**src/rtl/mul_div_unit.sv**
```systemverilog
// mul_div_unit
//   Iterative signed multiply / divide unit for the execute stage.
//   Multiply: unsigned shift-add on operand magnitudes, sign applied at the end.
//   Divide:   restoring shift-subtract on magnitudes; quotient truncates toward
//             zero, remainder takes the dividend's sign.
//   Divide by zero skips the iteration and completes in one cycle.
//
// Ports
//   clk       in   rising-edge clock
//   rst_n     in   asynchronous active-low reset
//   start     in   request, sampled only while idle
//   op        in   2'b01 signed mul, 2'b10 signed div (others ignored)
//   opa/opb   in   multiplicand/dividend, multiplier/divisor (two's complement)
//   busy      out  high while an operation is in flight (including done cycle)
//   done      out  one-cycle pulse, results valid
//   res_hi    out  product upper half / remainder
//   res_lo    out  product lower half / quotient
//   div_zero  out  divide by zero flag, cleared on the next accept
//
// state  | meaning
// -------+--------------------------------------------------
// IDLE   | waiting for a legal start
// RUN    | one shift-add / shift-subtract step per cycle
// FIX    | apply result signs, register res_hi / res_lo
// DONE   | done pulse, return to IDLE

module mul_div_unit #(
    parameter int WIDTH = 16
) (
    input  logic             clk,
    input  logic             rst_n,
    input  logic             start,
    input  logic [1:0]       op,
    input  logic [WIDTH-1:0] opa,
    input  logic [WIDTH-1:0] opb,
    output logic             busy,
    output logic             done,
    output logic [WIDTH-1:0] res_hi,
    output logic [WIDTH-1:0] res_lo,
    output logic             div_zero
);

    localparam logic [1:0] S_IDLE = 2'd0;
    localparam logic [1:0] S_RUN  = 2'd1;
    localparam logic [1:0] S_FIX  = 2'd2;
    localparam logic [1:0] S_DONE = 2'd3;

    localparam int CW = (WIDTH > 1) ? $clog2(WIDTH) : 1;
    localparam logic [CW-1:0] CNT_LAST = CW'(WIDTH - 1);
    localparam logic [CW-1:0] CNT_ONE  = CW'(1);

    logic [1:0]         state_q, state_d;
    logic               is_div_q, is_div_d;
    logic               sign_q, sign_d;       // product / quotient sign
    logic               sign_r_q, sign_r_d;   // remainder sign
    logic [CW-1:0]      cnt_q, cnt_d;
    logic [WIDTH-1:0]   opnd_q, opnd_d;       // |a| for mul, |b| for div
    logic [2*WIDTH-1:0] acc_q, acc_d;
    logic [WIDTH-1:0]   res_hi_q, res_hi_d;
    logic [WIDTH-1:0]   res_lo_q, res_lo_d;
    logic               div_zero_q, div_zero_d;

    logic               a_neg, b_neg, accept;
    logic [WIDTH-1:0]   mag_a, mag_b;
    logic [WIDTH:0]     mul_sum;
    logic [2*WIDTH-1:0] mul_next;
    logic [WIDTH:0]     div_shift, div_trial;
    logic [WIDTH-1:0]   div_rem;
    logic [2*WIDTH-1:0] div_next;
    logic [2*WIDTH-1:0] prod_fix;

    always_comb begin
        a_neg  = opa[WIDTH-1];
        b_neg  = opb[WIDTH-1];
        // W-bit unsigned magnitude keeps |-2^(W-1)| exact
        mag_a  = a_neg ? -opa : opa;
        mag_b  = b_neg ? -opb : opb;
        accept = (state_q == S_IDLE) && start && ((op == 2'b01) || (op == 2'b10));

        // Multiply: low half of acc holds the multiplier, shifted out LSB first
        mul_sum  = {1'b0, acc_q[2*WIDTH-1:WIDTH]} + (acc_q[0] ? {1'b0, opnd_q} : '0);
        mul_next = {mul_sum, acc_q[WIDTH-1:1]};

        // Divide: high half is the partial remainder, low half the dividend/quotient
        div_shift = {acc_q[2*WIDTH-1:WIDTH], acc_q[WIDTH-1]};
        div_trial = div_shift - {1'b0, opnd_q};
        div_rem   = div_trial[WIDTH] ? div_shift[WIDTH-1:0] : div_trial[WIDTH-1:0];
        div_next  = {div_rem, acc_q[WIDTH-2:0], ~div_trial[WIDTH]};

        prod_fix  = sign_q ? -acc_q : acc_q;
    end

    always_comb begin
        state_d    = state_q;
        is_div_d   = is_div_q;
        sign_d     = sign_q;
        sign_r_d   = sign_r_q;
        cnt_d      = cnt_q;
        opnd_d     = opnd_q;
        acc_d      = acc_q;
        res_hi_d   = res_hi_q;
        res_lo_d   = res_lo_q;
        div_zero_d = div_zero_q;

        case (state_q)
            S_IDLE: begin
                if (accept) begin
                    is_div_d   = op[1];
                    sign_d     = a_neg ^ b_neg;
                    sign_r_d   = a_neg;
                    cnt_d      = '0;
                    div_zero_d = 1'b0;
                    if (op[1] && (opb == '0)) begin
                        res_lo_d   = '1;
                        res_hi_d   = opa;
                        div_zero_d = 1'b1;
                        state_d    = S_DONE;
                    end else begin
                        acc_d   = {{WIDTH{1'b0}}, (op[1] ? mag_a : mag_b)};
                        opnd_d  = op[1] ? mag_b : mag_a;
                        state_d = S_RUN;
                    end
                end
            end
            S_RUN: begin
                acc_d = is_div_q ? div_next : mul_next;
                cnt_d = cnt_q + CNT_ONE;
                if (cnt_q == CNT_LAST) begin
                    state_d = S_FIX;
                end
            end
            S_FIX: begin
                if (is_div_q) begin
                    res_lo_d = sign_q   ? -acc_q[WIDTH-1:0]         : acc_q[WIDTH-1:0];
                    res_hi_d = sign_r_q ? -acc_q[2*WIDTH-1:WIDTH]   : acc_q[2*WIDTH-1:WIDTH];
                end else begin
                    res_hi_d = prod_fix[2*WIDTH-1:WIDTH];
                    res_lo_d = prod_fix[WIDTH-1:0];
                end
                state_d = S_DONE;
            end
            default: begin
                state_d = S_IDLE;
            end
        endcase
    end

    always_ff @(posedge clk or negedge rst_n) begin
        if (!rst_n) begin
            state_q    <= S_IDLE;
            is_div_q   <= 1'b0;
            sign_q     <= 1'b0;
            sign_r_q   <= 1'b0;
            cnt_q      <= '0;
            opnd_q     <= '0;
            acc_q      <= '0;
            res_hi_q   <= '0;
            res_lo_q   <= '0;
            div_zero_q <= 1'b0;
        end else begin
            state_q    <= state_d;
            is_div_q   <= is_div_d;
            sign_q     <= sign_d;
            sign_r_q   <= sign_r_d;
            cnt_q      <= cnt_d;
            opnd_q     <= opnd_d;
            acc_q      <= acc_d;
            res_hi_q   <= res_hi_d;
            res_lo_q   <= res_lo_d;
            div_zero_q <= div_zero_d;
        end
    end

    assign busy     = (state_q != S_IDLE);
    assign done     = (state_q == S_DONE);
    assign res_hi   = res_hi_q;
    assign res_lo   = res_lo_q;
    assign div_zero = div_zero_q;

endmodule
```
**config.mk**
```make
export PLATFORM = asap7
export DESIGN_NAME = mul_div_unit
export DESIGN_NICKNAME = d
export VERILOG_FILES = /design/src/rtl/mul_div_unit.sv
export SDC_FILE = /design/constraint.sdc
export NUM_CORES = 1
export LEC_CHECK = 0
export BUFFER_PORTS_ARGS = -buffer_cell BUFx2_ASAP7_75t_R
export CELL_PAD_IN_SITES_DETAIL_PLACEMENT = 1
export CELL_PAD_IN_SITES_GLOBAL_PLACEMENT = 1
export CORE_AREA = 1 1 18.2 18.4
export CORNER = WC
export CTS_BUF_LIST = BUFx16f_ASAP7_75t_R
export CTS_CLUSTER_SIZE = 40
export DETAILED_ROUTE_END_ITERATION = 8
export DIE_AREA = 0 0 19.2 19.4
export GPL_TIMING_DRIVEN = 0
export HOLD_SLACK_MARGIN = 12.0
export PLACE_DENSITY_LB_ADDON = 0.1
export SYNTH_ARGS = -nofsm -noshare
export SYNTH_HDL_FRONTEND = slang
export SYNTH_SLANG_ARGS = --single-unit
```
**constraint.sdc**
```tcl
# times in ps, capacitances in fF
create_clock -name clk -period 825 [get_ports clk]
set_input_delay 165 -clock clk [delete_from_list [all_inputs] [get_ports clk]]
set_output_delay 165 -clock clk [all_outputs]
set_load 0.5 [all_outputs]
```
---- Word level (Yosys, flattened, before mapping) ----
Cells that the tools add are included.
word-level totals
  flip-flop bits (word level) ............. 90
  word-level logic and storage cells ...... 74
  input bits .............................. 37
operators by class
  equality and inequality tests ........... 10
  bitwise gates (word level) .............. 3
  muxes and demuxes ....................... 28
  add/sub/neg operators ................... 8
  reduce and logical (&&, ||, !) cells .... 15
operators by type and width
  operator             count
  $mux 16              14
  $mux 32              4
  $neg 16->16          4
  $pmux 16 s2          2
  $pmux 32 s2          1
  $neg 32->32          1
  $add 16x16->17       1
  $sub 17x16->17       1
  $logic_not 16->1     1
  $reduce_and 3->1     3
  $pmux 4 s2           1
  $eq 2x2->1 const B   3
  $mux 2               3
  $ne 2x2->1 const B   3
  $pmux 2 s3           1
  $reduce_and 2->1     3
  $reduce_bool 2->1    3
  $add 4x1->4 const B  1
  $eq 2x1->1 const B   2
  $eq 4x4->1 const B   1
  $mux 4               1
  $logic_and 1x1->1    3
  $logic_not 2->1      1
  $ne 2x1->1 const B   1
  other kinds (4)      5

---- Depth between registers and ports, before layout ----
Gate-level depths: netlist of run 1.
  depth after elaboration ................. 6
  mapped depth ............................ 15
  depth with buffers taken out ............ 12

---- Worst setup path before layout of run 1 ----
OpenSTA, ideal clock, no wires.
  kind .................................... register to register
  start ................................... register acc_q[0]
  end ..................................... register acc_q[29]
  data required time ...................... 791.0 ps
  path buffers ............................ 4
  stages on the path, launching flop included .. 16
  slack ................................... 13.7 ps
  arrival ................................. 777.3 ps
  path through ............................ DFFASRHQNx1 > BUFx2 > BUFx2 > BUFx2 > BUFx2 > NOR2x1 > FAx1 > NOR3x1 > AO221x1 > AO32x1 > AND4x1 > OA31x2 > AND2x2 > AO221x1 > AOI21x1 > OA22x2
between the ends
  word-level cells in the longest chain between the ends .. 4
RTL lines
  what                    line  source
  from (decl)             58    logic [2*WIDTH-1:0] acc_q, acc_d;
  from (signal assigned)  156   acc_q <= '0;
  from (signal assigned)  167   acc_q <= acc_d;
  $mux 16                 81    mul_sum = {1'b0, acc_q[2*WIDTH-1:WIDTH]} + (acc_q[0] ? {1'b0, opnd_q} : '0);
  $add 16x16->17          81
  $mux 32                 126   acc_d = is_div_q ? div_next : mul_next;
  $pmux 32 s2             105   case (state_q)
No other way between the ends.
A chain may end at the register's enable or synchronous reset.

---- Worst setup path in the final report of run 1 ----
Ends and elaborated chain as after synthesis.

==> reports/metrics.cfg, run 1 <==
[clock_tree]
clock-root-buffer = BUFx16f
htreeDepth = 3
cts_buffers = 9
cts_sinks = 90
insertion_delay_ps = 69
cts_tree = done
postCtsHoldBufs = 0
clk_pin_slew_ps = 18
clock_path_buffers = 2

[drt]
highest_layer = M5
remaining_drc_errors = 0
wirelength_mm = 3.79
routedWlPerCell_um = 2.84
drt-initial-drc-count = 264
route.vias.total = 10641
drt-m2-wl_mm = 1.50
vias_per_cell = 7.96
ant_nets = 0
dr_wl_m4_um = 403
first_pass_iters = 4
m3WireLength_mm = 1.84

[critical_path]
crit_type = register to register
crit_start = acc_q[0]$_DFFE_PN0P_
r2r-start = acc_q[0]$_DFFE_PN0P_
critPathLaunchType = register
worstPathMaxFanout = 19
worstSetupEndpointType = register
worst_ep_arrival_time_ps = 839
cp_data_required_time_ps = 861

[floorplan]
die-area_um2 = 372
core-area_um2 = 297
die_h_um = 19.4
num_rows = 64
dieWidth_um = 19.2
io_pins = 72
start_util_pct = 44.0

[power_and_ir_drop]
peakVddDrop_mv = 2.28
p_leak_uw = 1.47
p_per_area_mw_per_mm2 = 7900

[final_layout]
drive_above_1_share_pct = 41.3
fill_cells = 2127
fin_cells = 1336
insertedDiodeCount = 0
fin_nets = 1243
register_area_um2 = 34.1
multi_input_comb_area_um2 = 85.7
syn2layout_area_growth_pct = 13.1
final_area_um2 = 148

[yosys]
synth_area_per_cell_um2 = 0.126
synth_top_area_share_pct = 26.2
synth_area_leaders = DFFASRHQNx1 (26%), XNOR2x2 (13%), AO21x1 (6.5%)
netlist_area_um2 = 130
synthArstFlopShare_pct = 100
synth_warnings = 1
yosys.area.top_type = DFFASRHQNx1
synth_cells = 1032
ys.flop_type = DFFASRHQNx1
ys_ff_latch = 90
synth_cell_types = 42
yosysSeqAreaShare_pct = 26.2

[global_route]
overflow = 0
grt_pass1_wl_mm = 5.61
grtUsageTotal_pct = 12.3
grt_max_degree = 39
grt_pass1_vias = 9538

[timing]
hold_viol_final = 0
slew_headroom_pct = 63.8
max_clock_freq_mhz = 1250
maxSlewViolCount = 0
period_needed_ps = 803
setup_viol = 0
finalCritPeriodShare_pct = 97.3
tightest_slew_ps = 116
whs_ps = 83.0
skew_ps = 5.98
rsz0062_at_grt = no

[worst_hold_path]
min_path_type = register to register
worstHoldStart = res_lo[4]$_DFFE_PN0P_

[place]
placed_cells = 1320
gp_congestion = 0.607
portBuffers = 68
dp.final_hpwl_mm = 3.00
postPlaceCellArea_um2 = 144

[outcome]
status = finished clean

[job]
max-cap-violations = 0

## sequential cells by signal, indices dropped and copies added (netlist names)
name      flops
res_lo       16
cnt_q         4
opnd_q       16
acc_q        32
state_q       2
sign_q        1
div_zero      1
sign_r_q      1
res_hi       16
is_div_q      1
## worst paths after layout
path | end | slack [ps] | cells past startpoint
setup / recovery | acc_q[29]$_DFFE_PN0P_ | 22 | 15
hold / removal | res_lo[4]$_DFFE_PN0P_ | 83 | 1
setup reg to reg | acc_q[29]$_DFFE_PN0P_ | 22 | 15
hold reg to reg | res_lo[4]$_DFFE_PN0P_ | 83 | 1
max in group asynchronous | acc_q[3]$_DFFE_PN0P_ | 603 | 3
min in group asynchronous | acc_q[26]$_DFFE_PN0P_ | 104 | 1
## cell families (layout without fill, tap and decap cells)
logic type                 count (synthesis)  after routing  share of synthesized area (%)
AOI/OAI and AO/OA                        335            335                           28.9
and+or+nand+nor                          290            290                           20.3
buffers and inverters                    180            267                           8.09
xor gates and xnor gates                 120            120                           14.8
DFF                                       90             90                           26.2
adders and majority gates                 16             16                           1.72
other                                      1             90                         0.0335
## per-layer routing
metal | global-route usage, % | vias to the layer above
M1 | - | 3840
M2 | 31.0 | 6099
M3 | 24.5 | 648
M4 | 2.63 | 54
M5 | 1.49 | 0
M6 | 0 | 0
M7 | 0 | -
## worst max-delay path, stage by stage (launching register included)
cell,delay (ps)
DFFASRHQNx1,84
BUFx2,59
BUFx6f,54
BUFx3,57
NOR2x1,33
FAx1,35
BUFx3,42
AOI221x1,22
AO221x1,51
AO32x1,56
AND4x2,70
AOI211x1,29
OR3x1,58
AO221x1,51
AOI21x1,18
OA22x2,39
## power breakdown
part	switching [µW]	internal, µW
registers	43.5	176
logic	407	431
clock network	44.8	61.6
total	496	668
## placed cells by master, fill, tap and decap left out, types with 3 or more instances in the layout
master,n
BUFx2,144
XNOR2x2,103
AO21x1,97
INVx1,95
DFFASRHQNx1,90
TIEHIx1,90
NAND2x1,82
OA21x2,64
OA211x2,57
OR3x1,52
AND2x2,45
NOR2x1,37
OAI21x1,25
AND3x1,23
AOI22x1,18
XOR2x2,17
AO32x1,17
MAJx2,14
AO22x1,13
OR2x2,13
AO221x1,12
AOI21x1,12
BUFx16f,11
AND5x1,10
OR4x1,9
AND4x1,8
BUFx3,6
AOI211x1,6
NOR3x1,5
BUFx6f,3
OA22x2,3
## repair_timing
action                                 in CTS  in global routing
setup endpoints to repair                   6                  3
setup buffers                               2                  0
pin swaps                                   1                  0
cloned                                      0                  0
endpoints found under the hold margin       0                  0
gates resized for setup                     2                  4
## final cells by class
type	instances	area share (%)
well taps	128	2.53
flip-flops and latches	90	23.1
repair buffers	73	4.10
clock buffers	9	1.96
tie cells	90	2.67
clock inverters	6	0.366
multi-input cells	761	58.1
inverters	95	2.82
plain buffers	84	4.35
## cell usage after synthesis (3+ instances only)
| library cell | instances |
|---|---|
| XNOR2x2 | 103 |
| AND3x1 | 23 |
| AOI22x1 | 18 |
| AO21x1 | 97 |
| NOR3x1 | 5 |
| OA21x2 | 64 |
| AND4x1 | 9 |
| AO32x1 | 17 |
| OR2x2 | 13 |
| OR4x1 | 9 |
| AND2x2 | 45 |
| AOI21x1 | 12 |
| OA22x2 | 3 |
| BUFx3 | 4 |
| OA211x2 | 57 |
| MAJx2 | 14 |
| NOR2x1 | 37 |
| DFFASRHQNx1 | 90 |
| AOI211x1 | 6 |
| INVx1 | 95 |
| AND5x1 | 10 |
| XOR2x2 | 17 |
| NAND2x1 | 82 |
| OR3x1 | 52 |
| AO221x1 | 12 |
| OAI21x1 | 25 |
| AO22x1 | 13 |
| BUFx2 | 79 |
## stage by stage
step / util [%] / total power, µW / setup TNS [ps] / setup slack (ps)
after CTS: 49.7 / 1160 / 0 / 4.67
after floorplan: - / 917 / 0 / 13.7
after global placement: 48.2 / 1050 / -466 / -105
final: 49.7 / 1170 / 0 / 22.0
after global routing: 49.7 / 1210 / 0 / 0.966
after detailed placement: 48.5 / 1060 / -540 / -107
Power figures use the tool's default switching activity.
==> inputs of run 2 (changes only) <==
- ABC_AREA: not set -> 1
- CORE_AREA: 1 1 18.2 18.4 -> 1 1 19.7 19.9
- DIE_AREA: 0 0 19.2 19.4 -> 0 0 20.7 20.9
- REMOVE_ABC_BUFFERS: not set -> 1
==> reports/metrics.cfg, run 2 <==
[final_layout]
syn2layout_area_growth_pct = 10.1
fin_nets = 1494  ; +20%
final_common_cell = INVx1
layout_common_cells = INVx1 (178), NAND2x1 (175), NOR2x1 (148)
final_area_um2 = 166  ; +13%
drive_above_1_share_pct = 23.6  ; -18 points
regMostFlops = acc_q
largest_register_ffs = 32  ; unchanged
fill_cells = 2510  ; +18%
insertedDiodeCount = 0  ; unchanged

[timing]
period_needed_ps = 785  ; -17.7 ps
slew_headroom_pct = 17.0  ; -47 points
rsz0062_at_grt = no
tightest_slew_ps = 266  ; +150 ps
finalSetupTns_ps = 0  ; unchanged
setup_viol = 0  ; unchanged
max_clock_freq_mhz = 1270  ; +2.3%
finalCritPeriodShare_pct = 95.2  ; -2.1 points
whs_ps = 84.9  ; +1.93 ps
maxSlewViolCount = 0  ; unchanged
hold_viol_final = 0  ; unchanged
fin_ws_ps = 39.7  ; +17.7 ps
skew_ps = 8.98  ; +3.00 ps

[floorplan]
num_rows = 69  ; +7.8%
die-area_um2 = 433  ; +16%
io_pins = 72  ; unchanged
die_h_um = 20.9  ; +7.7%
core-area_um2 = 347  ; +17%
dieWidth_um = 20.7  ; +7.8%
start_util_pct = 43.5  ; -0.47 points

[yosys]
yosysSeqAreaShare_pct = 22.6  ; -3.6 points
ys_ff_latch = 90  ; unchanged
synth_area_leaders = DFFASRHQNx1 (23%), NAND2x1 (10%), OAI21x1 (9.8%)
synth_common_cells = INVx1 (180), NAND2x1 (175), NOR2x1 (148)
netlist_area_um2 = 151  ; +16%
synth_warnings = 1  ; unchanged
synthArstFlopShare_pct = 100  ; unchanged
synth_cells = 1320  ; +28%
synth_top_area_share_pct = 22.6  ; -3.6 points
synth_cell_types = 39  ; -7.1%
synth_area_per_cell_um2 = 0.114  ; -9.5%
synth.most_common_cell = INVx1
yosys.area.top_type = DFFASRHQNx1
ys.flop_type = DFFASRHQNx1

[clock_tree]
postCtsHoldBufs = 0  ; unchanged
post-cts-setup-buffer-count = 0  ; -2
htreeDepth = 3  ; unchanged
cts_resized = 0  ; -2
clock-root-buffer = BUFx16f
cts_buffers = 9  ; unchanged
cts_tree = done
insertion_delay_ps = 72  ; +4 ps
clock_path_buffers = 2  ; unchanged
cts_sinks = 90  ; unchanged
clk_pin_slew_ps = 17  ; about the same

[critical_path]
worstSetupEndpointType = register
crit_type = primary input to register
cp_data_required_time_ps = 853  ; -7 ps
r2r-start = acc_q[15]$_DFFE_PN0P_
slowest_stage = INVx2
crit_start = op[1]
critPathLaunchType = primary input
cpPeakStageDelay_ps = 115  ; +31 ps
worstPathMaxFanout = 36  ; +17
worst_ep_arrival_time_ps = 814  ; -25 ps
r2r_slack_ps = 67  ; +45 ps
crit_chain = BUFx2, INVx2, OR3x1, AND2x2, INVx3, NAND2x1, INVx2, OAI21x1, OAI22x1
cpMostUsedCell = INVx2
critical-path-top-delay-family = buffers and inverters
worst-path-buf-inv = 4  ; unchanged

[drt]
route.vias.total = 11665  ; +9.6%
remaining_drc_errors = 0  ; unchanged
wirelength_mm = 4.03  ; +6.4%
drt-initial-drc-count = 202  ; -23%
routedWlPerCell_um = 2.52  ; -11%
ant_nets = 0  ; unchanged
vias_per_cell = 7.30  ; -8.3%
first_pass_iters = 3  ; -1

[global_route]
grt_pass1_vias = 10638  ; +12%
grt_pass1_wl_mm = 6.10  ; +8.8%
grt_max_degree = 37  ; -5.1%
overflow = 0  ; unchanged
grtUsageTotal_pct = 11.4  ; -0.84 points

[place]
dp.final_hpwl_mm = 3.35  ; +12%
dp_slack_ps = -22.4  ; +84.4 ps
postPlaceCellArea_um2 = 163  ; +13%
gp_congestion = 0.592  ; -2.5%
portBuffers = 71  ; +4.4%

[worst_hold_path]
min_path_type = register to register
worstHoldStart = res_lo[1]$_DFFE_PN0P_

[power_and_ir_drop]
p_per_area_mw_per_mm2 = 8300  ; +5.1%
p_leak_uw = 1.63  ; +11%
peakVddDrop_mv = 2.34  ; +2.5%
power_uw = 1380  ; +18%

[outcome]
status = finished clean

[job]
max-cap-violations = 0  ; unchanged

run 2: cell count changes after synthesis, sizes merged, moves of 17 or more:
cell,delta
AO32,-17
AOI21,+104
BUF,-17
INV,+96
NAND2,+97
NOR2,+115
OA211,-52
OAI21,+102
OR3,-41
XNOR2,-93
XOR2,+45
run 2: worst paths after layout:
kind | end | cells after the start
min in group asynchronous | cnt_q[2]$_DFFE_PN0P_ | 1
max in group asynchronous | res_hi[11]$_DFFE_PN0P_ | 2
min | res_lo[1]$_DFFE_PN0P_ | 1
max | opnd_q[11]$_DFFE_PN0P_ | 9
min reg2reg | res_lo[1]$_DFFE_PN0P_ | 1
max reg2reg | acc_q[16]$_DFFE_PN0P_ | 12
run 2: cell type report:
cell class | count | area [µm²] | area share [%]
Multi-Input combinational cell | 970 | 101 | 61.0
Timing Repair Buffer | 103 | 10.8 | 6.48
Tie cell | 90 | 3.94 | 2.37
Inverter | 191 | 8.60 | 5.18
Clock buffer | 9 | 2.89 | 1.74
Clock inverter | 6 | 0.423 | 0.254
Sequential cell | 90 | 34.1 | 20.5
Tap cell | 138 | 4.02 | 2.42
run 2: worst register-to-register path: cells and delay by family (launching register included):
family / cells / stage delay, ps
AND/OR/NAND/NOR: 3 / 112
XOR/XNOR: 1 / 121
buffers and inverters: 2 / 68
flip-flops: 1 / 151
AO/OA/AOI/OAI: 5 / 206
adder cells (fa/ha/maj): 1 / 66
run 2: kinds of logic (layout without fill, tap and decap cells):
kind of cell             Yosys count  after routing  share of synthesized area, %
adder cells (fa/ha/maj)            3              3                         0.357
buffers and inverters            259            309                          10.2
AO/OA/AOI/OAI                    442            442                          31.7
AND/OR/NAND/NOR                  453            453                          27.5
other                              1             90                        0.0290
flip-flops                        90             90                          22.6
XOR/XNOR                          72             72                          7.67
run 2: stage by stage:
stage / utilization (%) / cells
finish: 47.9 / 1597
global route: 47.9 / 1597
CTS: 47.9 / 1597
detailed placement: 46.9 / 1582
global placement: 45.3 / 1550
floorplan: - / 1341
run 2: routing by layer:
metal  global-route usage (%)  routed length [µm]  up-vias
M3                       22.0                1870      520
M5                       1.40                  45        0
M4                       2.38                 327       41
M2                       29.7                1790     6698
M6                          0                   0        0
M1                          -                   -     4406
M7                          0                   0        -
run 2: where the power goes:
part | switching, µW | leakage [µW] | internal (µW) | total (µW)
Clock | 44.4 | 0.0697 | 60.5 | 105
Sequential | 82.8 | 0.216 | 178 | 261
Combinational | 571 | 1.35 | 441 | 1010
Total | 698 | 1.63 | 679 | 1380
